The PDK used here is ASAP7 with modified .lib files: the timing, capacitance and power values were changed, while the .lef, .gds and wire RC files are unchanged. All results below are for the modified .lib, and differ from what the original PDK gives.

### config.mk
export PLATFORM = asap7
export DESIGN_NAME = rvx_dbus_arbiter
export DESIGN_NICKNAME = d
export VERILOG_FILES = /design/src/rtl/rvx_dbus_arbiter_pkg.sv /design/src/rtl/rvx_dbus_request_holder.sv /design/src/rtl/rvx_dbus_arbiter.sv
export SDC_FILE = /design/constraint.sdc
export NUM_CORES = 1
export LEC_CHECK = 0
export ABC_AREA = 1
export BUFFER_PORTS_ARGS = -buffer_cell BUFx2_ASAP7_75t_R
export CAP_MARGIN = 15
export CORE_ASPECT_RATIO = 1.2
export CORE_UTILIZATION = 56
export CORNER = TC
export DETAILED_ROUTE_END_ITERATION = 8
export PLACE_DENSITY = 0.84
export SLEW_MARGIN = 20
export SYNTH_ARGS = -nofsm -noshare
export SYNTH_HDL_FRONTEND = slang
export SYNTH_HIERARCHICAL = 1
export SYNTH_MINIMUM_KEEP_SIZE = 0
export SYNTH_SLANG_ARGS = --single-unit
export TC_NLDM_LIB_FILES = /design/modified/asap7sc7p5t_AO_RVT_TT_nldm_211120.lib /design/modified/asap7sc7p5t_INVBUF_RVT_TT_nldm_220122.lib /design/modified/asap7sc7p5t_OA_RVT_TT_nldm_211120.lib /design/modified/asap7sc7p5t_SIMPLE_RVT_TT_nldm_211120.lib /design/modified/asap7sc7p5t_SEQ_RVT_TT_nldm_220123.lib
### constraint.sdc
# times in ps, capacitances in fF
create_clock -name clock -period 610 [get_ports clock]
set_clock_uncertainty 20 [all_clocks]
set_input_delay 30.5 -clock clock [delete_from_list [all_inputs] [get_ports clock]]
set_output_delay 30.5 -clock clock [all_outputs]
set_load 0.5 [all_outputs]
### src/rtl/rvx_dbus_arbiter_pkg.sv
// Shared types and constants for the two-master RVX data bus arbiter.
// Latency: n/a (declarations only).
// Backpressure: n/a.
package rvx_dbus_arbiter_pkg;

    localparam int BUS_WIDTH  = 32;
    localparam int STRB_WIDTH = 4;

    localparam logic MASTER_0 = 1'b0;
    localparam logic MASTER_1 = 1'b1;

    typedef enum logic {
        STATE_IDLE = 1'b0,  // nothing outstanding at the slave
        STATE_BUSY = 1'b1   // one transaction outstanding, owner register valid
    } state_t;

    // One request as seen on the split read/write bus.
    typedef struct packed {
        logic                  rrequest;
        logic                  wrequest;
        logic [BUS_WIDTH-1:0]  address;
        logic [BUS_WIDTH-1:0]  wdata;
        logic [STRB_WIDTH-1:0] wstrobe;
    } bus_req_t;

endpackage

### src/rtl/rvx_dbus_request_holder.sv
// Per-master hold register: parks a request that lost arbitration or met a busy slot.
// Latency: 0 cycles; the held request (or the live one when nothing is held) is visible combinationally.
// Backpressure: a parked request stays until granted; masters never issue a second request meanwhile.
//
// Ports:
//   clock, reset : rising-edge clock, synchronous active-high reset
//   live         : this cycle's request fields from the master
//   granted      : the arbiter issues this master's candidate this cycle
//   candidate    : a request is pending (live or held)
//   selected     : held request if one is parked, else the live request
module rvx_dbus_request_holder
    import rvx_dbus_arbiter_pkg::*;
(
    input  logic     clock,
    input  logic     reset,
    input  bus_req_t live,
    input  logic     granted,
    output logic     candidate,
    output bus_req_t selected
);

    logic     held_valid;
    bus_req_t held;
    logic     live_valid;

    assign live_valid = live.rrequest | live.wrequest;
    assign candidate  = held_valid | live_valid;
    // A held request is always older than any live one, so it takes precedence.
    assign selected   = held_valid ? held : live;

    always_ff @(posedge clock) begin
        if (reset) begin
            held_valid <= 1'b0;
            held       <= '0;
        end else if (granted) begin
            held_valid <= 1'b0;
        end else if (live_valid) begin
            held_valid <= 1'b1;
            held       <= live;
        end
    end

endmodule

### src/rtl/rvx_dbus_arbiter.sv
// Two-master, one-slave arbiter for the RVX split read/write bus; one transaction outstanding.
// Latency: 0 added cycles uncontended; a loser issues in the cycle the winner's response returns.
// Backpressure: requests that cannot issue are parked per master until the slot frees.
//
// Ports:
//   clock, reset          : rising-edge clock, synchronous active-high reset
//   m{0,1}_*              : master request pulses/fields in, response pulses and read data out
//   s_*                   : request pulses/fields to the slave, response pulses and read data back
module rvx_dbus_arbiter
    import rvx_dbus_arbiter_pkg::*;
#(
    parameter int ROUND_ROBIN = 1
) (
    input  logic                  clock,
    input  logic                  reset,
    input  logic [BUS_WIDTH-1:0]  m0_address,
    input  logic [BUS_WIDTH-1:0]  m0_wdata,
    input  logic [STRB_WIDTH-1:0] m0_wstrobe,
    input  logic                  m0_rrequest,
    input  logic                  m0_wrequest,
    output logic [BUS_WIDTH-1:0]  m0_rdata,
    output logic                  m0_rresponse,
    output logic                  m0_wresponse,
    input  logic [BUS_WIDTH-1:0]  m1_address,
    input  logic [BUS_WIDTH-1:0]  m1_wdata,
    input  logic [STRB_WIDTH-1:0] m1_wstrobe,
    input  logic                  m1_rrequest,
    input  logic                  m1_wrequest,
    output logic [BUS_WIDTH-1:0]  m1_rdata,
    output logic                  m1_rresponse,
    output logic                  m1_wresponse,
    output logic [BUS_WIDTH-1:0]  s_address,
    output logic [BUS_WIDTH-1:0]  s_wdata,
    output logic [STRB_WIDTH-1:0] s_wstrobe,
    output logic                  s_rrequest,
    output logic                  s_wrequest,
    input  logic [BUS_WIDTH-1:0]  s_rdata,
    input  logic                  s_rresponse,
    input  logic                  s_wresponse
);

    state_t   state;
    logic     owner;
    logic     pointer;

    bus_req_t live0, live1, sel0, sel1, s_req;
    logic     cand0, cand1;
    logic     slot_free, issue, winner, tie_to_m1, grant0, grant1;
    logic     response, response_ok;

    assign live0 = '{rrequest: m0_rrequest, wrequest: m0_wrequest,
                     address: m0_address, wdata: m0_wdata, wstrobe: m0_wstrobe};
    assign live1 = '{rrequest: m1_rrequest, wrequest: m1_wrequest,
                     address: m1_address, wdata: m1_wdata, wstrobe: m1_wstrobe};

    rvx_dbus_request_holder u_hold0 (
        .clock     (clock),
        .reset     (reset),
        .live      (live0),
        .granted   (grant0),
        .candidate (cand0),
        .selected  (sel0)
    );

    rvx_dbus_request_holder u_hold1 (
        .clock     (clock),
        .reset     (reset),
        .live      (live1),
        .granted   (grant1),
        .candidate (cand1),
        .selected  (sel1)
    );

    assign response  = s_rresponse | s_wresponse;
    // A response retires the outstanding transaction, so the slot can be reused the same cycle.
    assign slot_free = (state == STATE_IDLE) || response;
    assign issue     = !reset && slot_free && (cand0 || cand1);
    assign tie_to_m1 = (ROUND_ROBIN != 0) && (pointer == MASTER_1);
    assign winner    = (cand0 && !(cand1 && tie_to_m1)) ? MASTER_0 : MASTER_1;
    assign grant0    = issue && (winner == MASTER_0);
    assign grant1    = issue && (winner == MASTER_1);

    assign s_req      = issue ? ((winner == MASTER_1) ? sel1 : sel0) : '0;
    assign s_rrequest = s_req.rrequest;
    assign s_wrequest = s_req.wrequest;
    assign s_address  = s_req.address;
    assign s_wdata    = s_req.wdata;
    assign s_wstrobe  = s_req.wstrobe;

    // Responses arriving while idle (e.g. after a reset abandoned a transaction) are dropped.
    assign response_ok  = !reset && (state == STATE_BUSY);
    assign m0_rresponse = response_ok && (owner == MASTER_0) && s_rresponse;
    assign m0_wresponse = response_ok && (owner == MASTER_0) && s_wresponse;
    assign m1_rresponse = response_ok && (owner == MASTER_1) && s_rresponse;
    assign m1_wresponse = response_ok && (owner == MASTER_1) && s_wresponse;
    assign m0_rdata     = s_rdata;
    assign m1_rdata     = s_rdata;

    always_ff @(posedge clock) begin
        if (reset) begin
            state   <= STATE_IDLE;
            owner   <= MASTER_0;
            pointer <= MASTER_0;
        end else if (issue) begin
            state <= STATE_BUSY;
            owner <= winner;
            if (ROUND_ROBIN != 0) begin
                pointer <= ~winner;
            end
        end else if (response) begin
            state <= STATE_IDLE;
        end
    end

endmodule

### asap7_excerpts/config.mk
# Excerpt of asap7/config.mk
# The design's config.mk overrides what is set with ?=.
export DONT_USE_CELLS          = *x1p*_ASAP7* *xp*_ASAP7*
export DONT_USE_CELLS          += SDF* ICG*
export IO_PLACER_H             ?= M4
export IO_PLACER_V             ?= M5
export PLACE_DENSITY ?= 0.60
export MIN_ROUTING_LAYER       ?= M2
export MIN_CLK_ROUTING_LAYER   ?= M4
export MAX_ROUTING_LAYER       ?= M7
### asap7_excerpts/tech.lef
# Excerpt of asap7/lef/asap7_tech_1x_201209.lef
LAYER M2
  TYPE ROUTING ;
  DIRECTION HORIZONTAL ;
  WIDTH 0.018 ;
  PITCH 0.045 0.036 ;
END M2
LAYER M3
  TYPE ROUTING ;
  DIRECTION VERTICAL ;
  PITCH 0.036 ;
  WIDTH 0.018 ;
END M3
LAYER M4
  TYPE ROUTING ;
  DIRECTION HORIZONTAL ;
  PITCH 0.048 ;
  WIDTH 0.024 ;
END M4
LAYER M5
  TYPE ROUTING ;
  DIRECTION VERTICAL ;
  PITCH 0.048 ;
  WIDTH 0.024 ;
END M5
LAYER M6
  TYPE ROUTING ;
  DIRECTION HORIZONTAL ;
  PITCH 0.064 ;
  WIDTH 0.032 ;
END M6
LAYER M7
  TYPE ROUTING ;
  DIRECTION VERTICAL ;
  PITCH 0.064 ;
  WIDTH 0.032 ;
  TYPE ROUTING ;
  DIRECTION VERTICAL ;
END M7
# Excerpt of asap7/lef/asap7sc7p5t_28_R_1x_220121a.lef
SITE asap7sc7p5t
  CLASS CORE ;
  SIZE 0.054 BY 0.270 ;
END asap7sc7p5t
### asap7_excerpts/setRC.tcl
# Excerpt of asap7/setRC.tcl
# kohm/um and fF/um, for estimates until the routed wires are extracted.
set_layer_rc -layer M2 -resistance 4.62311E-02 -capacitance 1.84542E-01
set_layer_rc -layer M3 -resistance 3.63251E-02 -capacitance 1.53955E-01
set_layer_rc -layer M4 -resistance 2.03083E-02 -capacitance 1.89434E-01
set_layer_rc -layer M5 -resistance 1.93005E-02 -capacitance 1.71593E-01
set_layer_rc -layer M6 -resistance 1.18619E-02 -capacitance 1.76146E-01
set_layer_rc -layer M7 -resistance 1.25311E-02 -capacitance 1.47030E-01
set_wire_rc -signal -resistance 3.23151E-02 -capacitance 1.73323E-01
set_wire_rc -clock -resistance 5.13971E-02 -capacitance 1.44549E-01
### asap7_excerpts/modified/cells.lib
/* modified .lib (not the original values) */
/* Excerpt of the modified library that the flow read. It holds, for a selection of cell families,
   the type with the most instances after synthesis of run 1. Some cells of the worst setup path
   after synthesis of run 1 are included. Some of that path's arcs have their delay table, with only
   the index points near the path's slews and loads. Where several tables fit an arc's edges, the
   slowest sets its delay; tables that set no delay on this path are left out. The other tables are
   samples, cut to their first index points. All files have the units and conditions of the first.
   Other cells, attributes and tables are omitted. */
/* /design/modified/asap7sc7p5t_AO_RVT_TT_nldm_211120.lib (modified) */
library (asap7sc7p5t_AO_RVT_TT_nldm_211120) {
  delay_model : table_lookup;
  capacitive_load_unit (1,ff);
  leakage_power_unit : "1pW";
  time_unit : "1ps";
  voltage_unit : "1V";
  nom_voltage : 0.7;
  lu_table_template (delay_template_7x7_x1) {
    variable_1 : input_net_transition;
    variable_2 : total_output_net_capacitance;
  }
  power_lut_template (power_template_7x7_x1) {
    variable_1 : input_transition_time;
    variable_2 : total_output_net_capacitance;
  }
  cell (AOI21x1_ASAP7_75t_R) {
    area : 0.11664;
    leakage_power () {
      value : 212.022;
    }
    pin (Y) {
      direction : output;
      function : "(!A1 * !B) + (!A2 * !B)";
      timing () {
        related_pin : "B";
        timing_sense : negative_unate;
        timing_type : combinational;
        when : "(A1 * !A2)";
        cell_rise (delay_template_7x7_x1) {
          index_1 ("10, 20, 40");
          index_2 ("2.88, 5.76, 11.52, 23.04");
          values ( \
            "16.3294, 25.3012, 43.1671, 78.7471", \
            "18.8554, 27.8566, 45.7698, 81.3128", \
            "24.0695, 33.2044, 50.9987, 86.5688" \
          );
        }
      }
      internal_power () {
        related_pin : "B";
        when : "(!A1 * !A2)";
        rise_power (power_template_7x7_x1) {
          index_1 ("5, 10");
          index_2 ("0.36, 0.72");
          values ( \
            "0.286632, 0.291093", \
            "0.280141, 0.285688" \
          );
        }
      }
    }
    pin (A1) {
      direction : input;
      capacitance : 1.4574;
    }
    pin (A2) {
      direction : input;
      capacitance : 1.26191;
    }
    pin (B) {
      direction : input;
      capacitance : 1.48602;
    }
  }
}
/* /design/modified/asap7sc7p5t_INVBUF_RVT_TT_nldm_220122.lib (modified) */
library (asap7sc7p5t_INVBUF_RVT_TT_nldm_211120) {
  lu_table_template (delay_template_7x7_x1) {
    variable_1 : input_net_transition;
    variable_2 : total_output_net_capacitance;
  }
  cell (BUFx2_ASAP7_75t_R) {
    area : 0.0729;
    leakage_power () {
      value : 264.666;
    }
    pin (Y) {
      direction : output;
      function : "A";
      timing () {
        related_pin : "A";
        timing_sense : positive_unate;
        timing_type : combinational;
        cell_fall (delay_template_7x7_x1) {
          index_1 ("20, 40");
          index_2 ("1.44, 2.88, 5.76, 11.52");
          values ( \
            "28.1245, 31.6465, 37.7783, 49.3195", \
            "35.7201, 39.4375, 45.6727, 57.1396" \
          );
        }
      }
    }
    pin (A) {
      direction : input;
      capacitance : 0.502222;
    }
  }
  cell (INVx1_ASAP7_75t_R) {
    area : 0.04374;
    leakage_power () {
      value : 73.1571;
    }
    pin (Y) {
      direction : output;
      function : "!A";
    }
    pin (A) {
      direction : input;
      capacitance : 0.557935;
    }
  }
  cell (INVx2_ASAP7_75t_R) {
    area : 0.05832;
    pin (Y) {
      direction : output;
      function : "!A";
      timing () {
        related_pin : "A";
        timing_sense : negative_unate;
        timing_type : combinational;
        cell_fall (delay_template_7x7_x1) {
          index_1 ("10, 20, 40, 80");
          index_2 ("1.44, 2.88, 5.76");
          values ( \
            "10.526, 14.1687, 20.8932", \
            "13.8169, 18.6875, 26.0736", \
            "18.1437, 24.8756, 34.8934", \
            "23.6727, 32.9848, 47.0023" \
          );
        }
      }
    }
    pin (A) {
      direction : input;
      capacitance : 1.07353;
    }
  }
}
/* /design/modified/asap7sc7p5t_OA_RVT_TT_nldm_211120.lib (modified) */
library (asap7sc7p5t_OA_RVT_TT_nldm_211120) {
  lu_table_template (delay_template_7x7_x1) {
    variable_1 : input_net_transition;
    variable_2 : total_output_net_capacitance;
  }
  cell (OAI21x1_ASAP7_75t_R) {
    area : 0.11664;
    leakage_power () {
      value : 138.684;
    }
    pin (Y) {
      direction : output;
      function : "(!A1 * !A2) + (!B)";
      timing () {
        related_pin : "A2";
        timing_sense : negative_unate;
        timing_type : combinational;
        cell_rise (delay_template_7x7_x1) {
          index_1 ("10, 20");
          index_2 ("5.76, 11.52");
          values ( \
            "31.9948, 54.729", \
            "34.7312, 57.4307" \
          );
        }
      }
    }
    pin (A1) {
      direction : input;
      capacitance : 1.32376;
    }
    pin (A2) {
      direction : input;
      capacitance : 1.13347;
    }
    pin (B) {
      direction : input;
      capacitance : 1.48832;
    }
  }
}
/* /design/modified/asap7sc7p5t_SIMPLE_RVT_TT_nldm_211120.lib (modified) */
library (asap7sc7p5t_SIMPLE_RVT_TT_nldm_211120) {
  lu_table_template (delay_template_7x7_x1) {
    variable_1 : input_net_transition;
    variable_2 : total_output_net_capacitance;
  }
  power_lut_template (power_template_7x7_x1) {
    variable_1 : input_transition_time;
    variable_2 : total_output_net_capacitance;
  }
  cell (AND2x2_ASAP7_75t_R) {
    area : 0.08748;
    leakage_power () {
      value : 197.718;
    }
    pin (Y) {
      direction : output;
      function : "(A * B)";
      timing () {
        related_pin : "A";
        timing_sense : positive_unate;
        timing_type : combinational;
        cell_fall (delay_template_7x7_x1) {
          index_1 ("40, 80, 160");
          index_2 ("1.44, 2.88");
          values ( \
            "31.7396, 34.9091", \
            "41.5895, 44.9928", \
            "55.4643, 59.2311" \
          );
        }
      }
    }
    pin (A) {
      direction : input;
      capacitance : 0.478493;
    }
    pin (B) {
      direction : input;
      capacitance : 0.521059;
    }
  }
  cell (NAND2x1_ASAP7_75t_R) {
    area : 0.08748;
    leakage_power () {
      value : 156.925;
    }
    pin (Y) {
      direction : output;
      function : "(!A) + (!B)";
      timing () {
        related_pin : "B";
        timing_sense : negative_unate;
        timing_type : combinational;
        cell_fall (delay_template_7x7_x1) {
          index_1 ("20, 40");
          index_2 ("1.44, 2.88");
          values ( \
            "14.944, 20.2301", \
            "19.2651, 26.4105" \
          );
        }
      }
      internal_power () {
        related_pin : "B";
        rise_power (power_template_7x7_x1) {
          index_1 ("5, 10");
          index_2 ("0.72, 1.44, 2.88");
          values ( \
            "0.228796, 0.237897, 0.245269", \
            "0.219795, 0.226926, 0.235174" \
          );
        }
      }
    }
    pin (A) {
      direction : input;
      capacitance : 0.891165;
    }
    pin (B) {
      direction : input;
      capacitance : 0.891298;
    }
  }
  cell (NOR2x1_ASAP7_75t_R) {
    area : 0.08748;
    leakage_power () {
      value : 155.099;
    }
    pin (Y) {
      direction : output;
      function : "(!A * !B)";
      timing () {
        related_pin : "A";
        timing_sense : negative_unate;
        timing_type : combinational;
        cell_rise (delay_template_7x7_x1) {
          index_1 ("5, 10, 20");
          index_2 ("0.72, 1.44, 2.88");
          values ( \
            "12.7247, 16.5714, 24.1493", \
            "14.7862, 18.6633, 26.2806", \
            "18.0593, 22.3734, 30.0317" \
          );
        }
      }
    }
    pin (A) {
      direction : input;
      capacitance : 1.05143;
    }
    pin (B) {
      direction : input;
      capacitance : 1.06804;
    }
  }
}
/* /design/modified/asap7sc7p5t_SEQ_RVT_TT_nldm_220123.lib (modified) */
library (asap7sc7p5t_SEQ_RVT_TT_nldm_220123) {
  lu_table_template (delay_template_7x7) {
    variable_1 : input_net_transition;
    variable_2 : total_output_net_capacitance;
  }
  power_lut_template (passive_power_template_7x1) {
    variable_1 : input_transition_time;
  }
  cell (DFFHQNx1_ASAP7_75t_R) {
    area : 0.2916;
    leakage_power () {
      value : 353.795;
    }
    pin (QN) {
      direction : output;
      function : "IQN";
      timing () {
        related_pin : "CLK";
        timing_sense : non_unate;
        timing_type : rising_edge;
        cell_fall (delay_template_7x7) {
          index_1 ("5, 10");
          index_2 ("1.44, 2.88, 5.76");
          values ( \
            "48.6039, 56.5871, 68.5164", \
            "50.2718, 58.2558, 70.1854" \
          );
        }
      }
    }
    pin (CLK) {
      direction : input;
      capacitance : 0.493725;
      internal_power () {
        when : "(!D * !QN)";
        fall_power (passive_power_template_7x1) {
          index_1 ("5, 10, 20");
          values ( \
            "0.682866, 0.678782, 0.671762" \
          );
        }
      }
    }
    pin (D) {
      direction : input;
      capacitance : 0.581175;
    }
    ff (IQN,IQNN) {
      clocked_on : "CLK";
      next_state : "!D";
    }
  }
}
The following results are with the modified .lib, not the original.
## Cells and area after synthesis of run 1, for the excerpt's cell types

Instances and area:

| cell type | count | total area (um^2) |
|---|---|---|
| AOI21x1 | 214 | 24.961 |
| NAND2x1 | 214 | 18.721 |
| INVx1 | 148 | 6.474 |
| DFFHQNx1 | 145 | 42.282 |
| AND2x2 | 140 | 12.247 |
| OAI21x1 | 137 | 15.980 |
| BUFx2 | 136 | 9.914 |
| INVx2 | 8 | 0.467 |
| NOR2x1 | 4 | 0.350 |
| other types (11) | 266 | 30.297 |
| all cells | 1412 | 161.692 |

## Worst setup path after synthesis of run 1, arc by arc

OpenSTA, ideal clock, no wires.

- Path type: register -> register
- Clock arrival at the launching flip-flop: 0.0 ps

Arcs:

| cell type | timing arc | transitions | slew at the input (ps) | output load (fF) | arc delay (ps) | output arrival (ps) |
|---|---|---|---|---|---|---|
| DFFHQNx1 | CLK -> QN | rise -> fall | 0.0 | 1.57 | 47.7 | 47.7 |
| BUFx2 | A -> Y | fall -> fall | 24.8 | 4.91 | 37.9 | 85.6 |
| BUFx2 | A -> Y | fall -> fall | 24.9 | 7.25 | 42.7 | 128.3 |
| NAND2x1 | A -> Y | fall -> rise | 33.9 | 1.07 | 24.4 | 152.7 |
| INVx2 | A -> Y | rise -> fall | 26.8 | 2.02 | 17.5 | 170.2 |
| OAI21x1 | A2 -> Y | fall -> rise | 18.7 | 7.22 | 40.1 | 210.3 |
| INVx5 | A -> Y | rise -> fall | 71.6 | 15.87 | 46.5 | 256.8 |
| AND2x2 | A -> Y | fall -> fall | 53.8 | 1.34 | 34.9 | 291.7 |
| BUFx3 | A -> Y | fall -> fall | 11.1 | 5.18 | 28.3 | 320.0 |
| AOI21x1 | B -> Y | fall -> rise | 19.2 | 7.91 | 34.3 | 354.3 |
| BUFx6f | A -> Y | rise -> rise | 59.2 | 9.17 | 39.0 | 393.3 |
| NAND2x1 | B -> Y | rise -> fall | 22.5 | 1.46 | 15.6 | 408.9 |
| AOI21x1 | A1 -> Y | fall -> rise | 18.0 | 0.58 | 9.7 | 418.5 |

- Arrival: 418.5 ps
- Required time: 569.3 ps
- Path slack: 150.8 ps

The following results are with the modified .lib, not the original.
==> metrics.cfg, run 1 <==
[logic_synthesis]
syn_area_per_cell_um2 = 0.115
synth-seq-area-share_pct = 26.1
ys_types = 20
ys_seq_elements = 145
synthArstFlopShare_pct = 0
synthFlopType = DFFHQNx1
synth_top_area_share_pct = 26.1
synth.cell_area_um2 = 162
syn-num-nets = 1588
synth_top_area_cell = DFFHQNx1
yosysWarningCount = 34
syn-instance-count = 1412
synth_area_leaders = DFFHQNx1, AOI21x1, NAND2x1
synthTopCellsByCount = AOI21x1, NAND2x1, INVx1, DFFHQNx1, AO21x1

[pwr]
p_leak_nw = 315
total_power_mw = 1.07
max-vdd-ir-drop_mv = 2.37
power-per-cell-area_nw_per_um2 = 4940

[worst_hold_path]
worst_hold_path_type = in -> reg
min-delay-start = m1_wrequest
holdPathEnd = u_hold1/held[68]$_SDFFE_PP0P_
hold_path_depth = 6

[placed_design]
dp_hpwl_um = 2380
gp_congestion = 0.550
port_buffers = 217
postPlaceCellArea_um2 = 170

[finish]
fin_area_um2 = 217
drive_gt1_share_pct = 51.4
syn2layout_area_growth_pct = 34.0
final_nets = 2238
final_core_util_pct = 76.4
n_antenna_cell = 0

[critical_path]
crit_buf_inv = 4
path_cells = BUFx3 -> INVx4 -> BUFx16f -> AO21x1 -> NAND2x1 -> AOI21x1 -> BUFx2
crit_type = reg -> out
worstPathArrival_ps = 551
cp_slowest_cell = BUFx3
cp-start-kind = flip-flop
worstReg2RegStart = u_hold1/held_valid$_SDFFE_PP0P_
r2r_slack_ps = 66
rr_endpoint = u_hold0/held[66]$_SDFFE_PP0P_
critical_path.max_fanout = 73
rr_worst_depth = 12
end_kind = output port
required_ps = 560
cpPeakStageDelay_ps = 102
cp_top_family = buffers and inverters

[clocking]
cts_buffers = 17
cts_tree = done
cts_resized = 0
clk_pin_slew_ps = 23
cts_root_buffer = BUFx4
clock_latency_ps = 103
cts_sinks = 145
htreeDepth = 4
clock_path_buffers = 2

[timing]
tns_ps = 0
tightestPinTransition_ps = 264
hold_viol = 0
fin_crit_ps = 602
holdWs_ps = 12.2
slew_violations = 0
fmax_ghz = 1.66
max-slew-margin-rel_pct = 17.6
finalSetupViolCount = 0
post-route-period-util_pct = 98.6

[drt]
drtAntennaViolNets = 0
post-route-drc-count = 0
avgRoutedWirePerCell_um = 2.14
num_vias = 15366
vias_per_cell = 6.95
first_pass_iters = 5
routed_wl_um = 4740
drt_iter0_drc = 277

[floorplan]
io_pins = 314
die_y_um = 20.6
num_rows = 68
fp.coreArea_um2 = 284
initial_core_util_pct = 57.0
die_x_um = 17.5
die_area_um2 = 361

[global_routing]
grt_usage_pct = 13.8
grt-ovfl-total = 0
grt_pass1_vias = 13499
grt_start_max_net_pins = 74
grt_pass1_wl_um = 6470

[outcome]
outcome = complete, no violations

[flow_run]
drv_cap = 0

[cell families after synthesis]
kind of cell,after synthesis,share of synthesized area [%]
simple gates,435,26.2
flops,145,26.1
buf+inv,334,14.1
compound gates,498,33.5
[worst min-delay path, stage by stage]
cell,delay (ps)
BUFx2,24
INVx1,27
AO31x2,22
BUFx2,20
AOI21x1,6
BUFx2,20
[cells in the final DEF, fill, tap and decap left out, drive strengths merged]
cell type  instances
BUF              828
NAND2            284
AOI21            214
INV              168
DFFHQN           145
AO21             143
AND2             140
OAI21            137
NOR2               6
AND4               4
OAI22              2
AO31               2
NAND3              1
CKINVDC            1
[final cells by class]
class | instances | area (um^2)
Timing Repair Buffer | 808 | 61.6
Sequential cell | 145 | 42.3
Multi-Input combinational cell | 933 | 96.6
Tap cell | 136 | 3.97
Clock buffer | 20 | 3.59
Clock inverter | 12 | 1.41
Fill cell | 1097 | 66.8
Inverter | 157 | 7.23
[stage by stage]
step / setup WS (ps) / cells
after floorplan: 151 / 1412
after global placement: 99.4 / 1608
after detailed placement: 112 / 1613
after CTS: 30.7 / 1977
after global routing: -0.851 / 2211
final: 8.42 / 2211
[power breakdown]
group	total [mW]	switching [mW]	internal [mW]	leakage [nW]
logic	0.443	0.249	0.193	252
clock network	0.252	0.130	0.122	12.3
registers	0.375	0.00711	0.368	50.6
total	1.07	0.386	0.683	315
[registers in the layout (all words and copies together), names as in the netlist]
name	cells
u_hold0/held	70
pointer	1
owner	1
u_hold1/held	70
u_hold1/held_valid	1
u_hold0/held_valid	1
state	1
[worst max-delay path by stage]
stage	start	endpoint	slack, ps	cells past startpoint
after floorplan	u_hold1/held_valid$_SDFFE_PP0P_	u_hold0/held[52]$_SDFFE_PP0P_	151	12
after global placement	u_hold1/held_valid$_SDFFE_PP0P_	s_address[8]	99	6
after detailed placement	m0_rrequest	u_hold0/held[69]$_SDFFE_PP0P_	112	10
after CTS	u_hold0/held_valid$_SDFFE_PP0P_	s_wdata[4]	31	7
after global routing	u_hold1/held_valid$_SDFFE_PP0P_	s_address[11]	-0.9	7
final	u_hold1/held_valid$_SDFFE_PP0P_	s_address[12]	8	7
[routing by layer]
metal	global-route usage [%]	up-vias	wire, um
M1	-	5724	-
M2	27.4	8049	1450
M3	31.0	1270	2570
M4	3.47	303	480
M5	4.63	20	229
M6	0.124	0	2
M7	0	-	0
[what timing repair did]
| item | 4_1_cts | 5_1_grt |
|---|---|---|
| setup endpoints to repair | 0 | 0 |
| hold buffers | 332 | 231 |
| setup buffers | 0 | 0 |
| hold endpoints to repair | 143 | 77 |
Power figures use the tool's default switching activity.
==> run 2: changes to the inputs <==
--- a/config.mk
+++ b/config.mk
@@ -8,7 +8,7 @@
 export ABC_AREA = 1
 export BUFFER_PORTS_ARGS = -buffer_cell BUFx2_ASAP7_75t_R
 export CAP_MARGIN = 15
-export CORE_ASPECT_RATIO = 1.2
+export CORE_ASPECT_RATIO = 0.8
 export CORE_UTILIZATION = 56
 export CORNER = TC
 export DETAILED_ROUTE_END_ITERATION = 8
The following results are with the modified .lib, not the original.
==> run 2 against run 1 <==
The run now ends with slew limit unresolved. First-iteration DRC count down 37%. Register-to-register slack improved by 39 ps. Sequential share of layout area grew 0.18 points. Via count shrank 0.96%. Power shrank 0.60%. Setup slack improved by 2.2 ps. Clock power about the same. Clock-buffer cell count fell by 2. Utilization shrank 0.14 points.
==> metrics.cfg, run 2 (synthesized netlist as in run 1, its figures left out) <==
[outcome]
outcome = finished, violations left  ; was complete, no violations
violations = slew limit

[worst_hold_path]
min-delay-start = m1_wdata[2]  ; was m1_wrequest
worst_hold_path_type = in -> reg  ; unchanged

[critical_path]
critical_path.max_fanout = 73  ; unchanged
critical_path.startpoint = u_hold1/held_valid$_SDFFE_PP0P_  ; unchanged
worstReg2RegStart = u_hold1/held_valid$_SDFFE_PP0P_  ; unchanged
cp-start-kind = flip-flop  ; unchanged
required_ps = 560  ; about the same
worstPathArrival_ps = 549  ; was 551 ps
crit_type = reg -> out  ; unchanged
end_kind = output port  ; unchanged

[clocking]
clock_latency_ps = 101  ; was 103 ps
clk_pin_slew_ps = 19  ; was 23 ps
cts_buffers = 17  ; unchanged
postCtsSetupBuffers = 0  ; unchanged
cts_root_buffer = BUFx4  ; unchanged
htreeDepth = 4  ; unchanged
clock_path_buffers = 2  ; unchanged
cts_sinks = 145  ; unchanged
cts_tree = done  ; unchanged

[placed_design]
pre_cts_slack_ps = 111  ; was 112 ps
dp_hpwl_um = 2430  ; was 2380 um
gp_congestion = 0.543  ; was 0.550
place_inst = 1588  ; was 1613
port_buffers = 217  ; unchanged

[timing]
tightestPinTransition_ps = 342  ; was 264 ps
fmax_ghz = 1.67  ; was 1.66 GHz
max-slew-margin-rel_pct = -6.79  ; was 17.6%
layout_setup_ws_ps = 10.6  ; was 8.42 ps
fin_crit_ps = 599  ; was 602 ps
hold_viol = 0  ; unchanged
finalSetupViolCount = 0  ; unchanged
slew_violations = 19  ; was 0
post-route-period-util_pct = 98.3  ; was 98.6%

[pwr]
power-per-cell-area_nw_per_um2 = 4950  ; was 4940 nW/um^2
max-vdd-ir-drop_mv = 1.91  ; was 2.37 mV
p_leak_nw = 309  ; was 315 nW

[finish]
final_cells = 2175  ; was 2211
reg_top3 = u_hold0/held x70, u_hold1/held x70  ; unchanged
layout_common_cells = BUFx2, NAND2x1, AOI21x1  ; unchanged
layout_commonest_cell = BUFx2  ; unchanged
drive_gt1_share_pct = 51.1  ; was 51.4%
n_antenna_cell = 0  ; unchanged
final_core_util_pct = 76.3  ; was 76.4%
final_nets = 2229  ; was 2238
syn2layout_area_growth_pct = 32.8  ; was 34.0%

[floorplan]
num_rows = 55  ; was 68
io_pins = 314  ; unchanged
fp.coreArea_um2 = 281  ; was 284 um^2
die_y_um = 17.2  ; was 20.6 um
initial_core_util_pct = 57.4  ; was 57.0%
die_area_um2 = 361  ; about the same
die_x_um = 21.0  ; was 17.5 um

[drt]
highest_layer = M6  ; unchanged
drt_iter0_drc = 175  ; was 277
first_pass_iters = 4  ; was 5
routed_wl_um = 4680  ; was 4740 um
routed-wl-m4_um = 529  ; was 480 um
num_vias = 15218  ; was 15366
avgRoutedWirePerCell_um = 2.15  ; was 2.14 um
post-route-drc-count = 0  ; unchanged
vias_per_cell = 7.00  ; was 6.95
drtAntennaViolNets = 0  ; unchanged
wl_m2_um = 1580  ; was 1450 um
wl_m3_um = 2350  ; was 2570 um

[global_routing]
grt_pass1_wl_um = 6320  ; was 6470 um
grt_pass1_vias = 12970  ; was 13499
grt-ovfl-total = 0  ; unchanged
grt_start_max_net_pins = 74  ; unchanged
grt_usage_pct = 13.5  ; was 13.8%

[flow_run]
drv_cap = 0  ; unchanged

==> run 2: worst paths after layout <==
check	to	slack, ps	cells past startpoint
worst max-delay path	s_wdata[25]	11	6
worst min-delay path	u_hold1/held[6]$_SDFFE_PP0P_	3	6
worst max register to register	u_hold0/held[17]$_SDFFE_PP0P_	105	12
worst min register to register	u_hold1/held[2]$_SDFFE_PP0P_	48	3
==> run 2: timing repair <==
action,CTS,global route
endpoints found under the setup margin,0,22
resized for setup,0,3
endpoints found under the hold margin,143,72
hold buffers,328,225
==> run 2: layout make-up <==
class	count	area (um^2)
fill	1140	66.7
timing repair buffer	799	60.0
clock buffer	18	3.44
clock inverter	13	1.68
inverter	157	7.49
tap	110	3.21
multi-input combinational	933	96.6
sequential	145	42.3
==> run 2: where the power goes <==
part	total, mW	internal (mW)	leakage, nW	switching (mW)
clock	0.249	0.120	12.1	0.129
combinational	0.439	0.190	247	0.249
sequential	0.375	0.368	50.6	0.00698
total	1.06	0.678	309	0.385
==> run 2: layer usage <==
metal  vias up  GRT usage (%)
M2        7977           30.9
M4         239           3.37
M7           -              0
M3        1253           27.3
M5          44           4.18
M6           0          0.280
M1        5705              -
==> run 2: through the flow <==
stage	hold slack [ps]	TNS (ps)	total power [mW]	instance area, um^2
global route	-7.48	-2.48	1.08	215
finish	2.99	0	1.06	215
CTS	-62.1	0	1.02	197
floorplan	19.9	0	0.696	162
detailed placement	32.2	0	0.740	168
global placement	31.8	0	0.736	168
==> run 2: worst max-delay path, cell delays in order, from the launching register on <==
cell and delay (ps):
DFFHQNx2 57, BUFx3 98, CKINVDCx6p67 122, AO21x1 46, NAND2x1 22, AOI21x1 14
BUFx2 28
==> run 3: changes to the inputs <==
--- a/config.mk
+++ b/config.mk
@@ -11,6 +11,7 @@
 export CORE_ASPECT_RATIO = 0.8
 export CORE_UTILIZATION = 56
 export CORNER = TC
+export CTS_BUF_LIST = BUFx16f_ASAP7_75t_R
 export DETAILED_ROUTE_END_ITERATION = 8
 export PLACE_DENSITY = 0.84
 export SLEW_MARGIN = 20
The following results are with the modified .lib, not the original.
==> run 3 against run 2 <==
The run now ends clean. Clock-buffer cell count down 1. Register-to-register slack improved by 21 ps. Worst hold slack improved by 0.55 ps. Routed wire length shrank 13%. Fmax increased by 4.1%.
==> metrics.cfg, run 3 (synthesized netlist as in run 1, its figures left out) <==
[outcome]
outcome = complete, no violations  ; was finished, violations left

[worst_hold_path]
hold_path_depth = 4  ; was 6
holdPathEnd = u_hold1/held[68]$_SDFFE_PP0P_  ; was u_hold1/held[6]$_SDFFE_PP0P_
worst_hold_path_type = in -> reg  ; unchanged
min-delay-start = m1_wrequest  ; was m1_wdata[2]

[global_routing]
grt_start_max_net_pins = 74  ; unchanged
grt_pass1_vias = 12921  ; was 12970
grt-ovfl-total = 0  ; unchanged
grt_usage_pct = 13.7  ; was 13.5%
grt_pass1_wl_um = 6430  ; was 6320 um

[floorplan]
die_x_um = 21.0  ; unchanged
initial_core_util_pct = 57.4  ; unchanged
fp.coreArea_um2 = 281  ; unchanged
die_area_um2 = 361  ; unchanged
die_y_um = 17.2  ; unchanged
num_rows = 55  ; unchanged
io_pins = 314  ; unchanged

[clocking]
clock_path_buffers = 2  ; unchanged
postCtsSetupBuffers = 0  ; unchanged
clk_pin_slew_ps = 14  ; was 19 ps
cts_buffers = 17  ; unchanged
clock_latency_ps = 71  ; was 101 ps
htreeDepth = 4  ; unchanged
cts_root_buffer = BUFx16f  ; was BUFx4
cts_sinks = 145  ; unchanged
cts_tree = done  ; unchanged

[timing]
max-slew-margin-rel_pct = 24.2  ; was -6.79%
tightestPinTransition_ps = 242  ; was 342 ps
fmax_ghz = 1.74  ; was 1.67 GHz
rsz0062_at_grt = false
fin_crit_ps = 576  ; was 599 ps
finalSetupViolCount = 0  ; unchanged
holdWs_ps = 3.54  ; was 2.99 ps
tns_ps = 0  ; unchanged
post-route-period-util_pct = 94.4  ; was 98.3%
slew_violations = 0  ; was 19
hold_viol = 0  ; unchanged

[critical_path]
crit_type = reg -> out  ; unchanged
worstPathArrival_ps = 525  ; was 549 ps
critical_path.startpoint = u_hold1/held_valid$_SDFFE_PP0P_  ; unchanged
cp-start-kind = flip-flop  ; unchanged
end_kind = output port  ; unchanged
rr_worst_depth = 11  ; was 12
required_ps = 560  ; about the same
r2r_slack_ps = 126  ; was 105 ps
critical_path.max_fanout = 73  ; unchanged
worstReg2RegStart = u_hold1/held_valid$_SDFFE_PP0P_  ; unchanged
rr_endpoint = u_hold0/held[14]$_SDFFE_PP0P_  ; was u_hold0/held[17]$_SDFFE_PP0P_

[finish]
syn2layout_area_growth_pct = 22.4  ; was 32.8%
drive_gt1_share_pct = 44.0  ; was 51.1%
layout_commonest_cell = BUFx2  ; unchanged
layout_common_cells = BUFx2, NAND2x1, AOI21x1  ; unchanged
num-fill-cells = 1273  ; was 1140
n_antenna_cell = 0  ; unchanged
final_nets = 1968  ; was 2229
reg_top3 = u_hold0/held x70, u_hold1/held x70  ; unchanged

[drt]
post-route-drc-count = 0  ; unchanged
routed-wl-m4_um = 449  ; was 529 um
first_pass_iters = 4  ; unchanged
drtAntennaViolNets = 0  ; unchanged
routed_wl_um = 4090  ; was 4680 um
highest_layer = M6  ; unchanged
wl_m3_um = 1980  ; was 2350 um
drt_iter0_drc = 181  ; was 175
avgRoutedWirePerCell_um = 2.14  ; was 2.15 um
wl_m2_um = 1470  ; was 1580 um
num_vias = 13428  ; was 15218
vias_per_cell = 7.02  ; was 7.00

[flow_run]
drv_cap = 0  ; unchanged

[pwr]
p_leak_nw = 273  ; was 309 nW
p_comb_share_pct = 35.7  ; was 41.3%
clkPwrFrac_pct = 29.9  ; was 23.4%
seqPwrFrac_pct = 34.4  ; was 35.3%
switching_share_pct = 34.5  ; was 36.2%
max-vdd-ir-drop_mv = 3.10  ; was 1.91 mV
switchingPower_mw = 0.380  ; was 0.385 mW
total_power_mw = 1.10  ; was 1.06 mW
p_int_mw = 0.719  ; was 0.678 mW
power-per-cell-area_nw_per_um2 = 5550  ; was 4950 nW/um^2

[placed_design]
gp_congestion = 0.543  ; unchanged
port_buffers = 217  ; unchanged
dp_hpwl_um = 2430  ; unchanged

-- run 3: repair_timing --
item / in CTS / in global routing
hold endpoints to repair: 141 / 0
gates resized for setup: 0 / 0
hold buffers: 291 / 0
-- run 3: stage by stage --
stage               util [%]  setup WS, ps  area, um^2  std cells
floorplan                  -           151         162       1412
global placement        59.7           115         168       1587
detailed placement      59.8           111         168       1588
CTS                     69.9          32.7         197       1910
global route            70.3          19.8         198       1914
finish                  70.3          34.0         198       1914
-- run 3: area by class of cell --
class                           instances  area [um^2]  area share, %
Clock buffer                           17         5.45           2.76
Clock inverter                         14         1.72          0.870
Inverter                              157         7.25           3.66
Multi-Input combinational cell        933         96.6           48.8
Sequential cell                       145         42.3           21.4
Tap cell                              110         3.21           1.62
Timing Repair Buffer                  538         41.3           20.9
-- run 3: worst max path at each step --
stage	endpoint	cells past startpoint
final	s_wdata[25]	7
after global routing	s_wdata[22]	7
after CTS	s_wdata[26]	6
after detailed placement	s_wdata[26]	6
after global placement	s_wdata[24]	6
after floorplan	u_hold0/held[52]$_SDFFE_PP0P_	12
-- run 3: power by group through the flow --
stage | Clock, mW | Sequential [mW] | Combinational, mW
global placement | 0 | 0.387 | 0.349
global route | 0.339 | 0.378 | 0.407
CTS | 0.330 | 0.378 | 0.383
finish | 0.329 | 0.378 | 0.392
detailed placement | 0 | 0.387 | 0.352
floorplan | 0 | 0.386 | 0.310
-- run 3: critical path, stage by stage (launching register included) --
cell,delay [ps]
DFFHQNx2,55
BUFx3,94
INVx5,98
BUFx24,78
AO21x1,30
NAND2x1,20
AOI21x1,12
BUFx2,27
-- run 3: metal layers --
| metal | vias up | track usage, % |
|---|---|---|
| M6 | 0 | 0.280 |
| M3 | 976 | 27.9 |
| M5 | 45 | 4.02 |
| M4 | 208 | 3.55 |
| M7 | - | 0 |
| M2 | 7016 | 31.3 |
| M1 | 5183 | - |
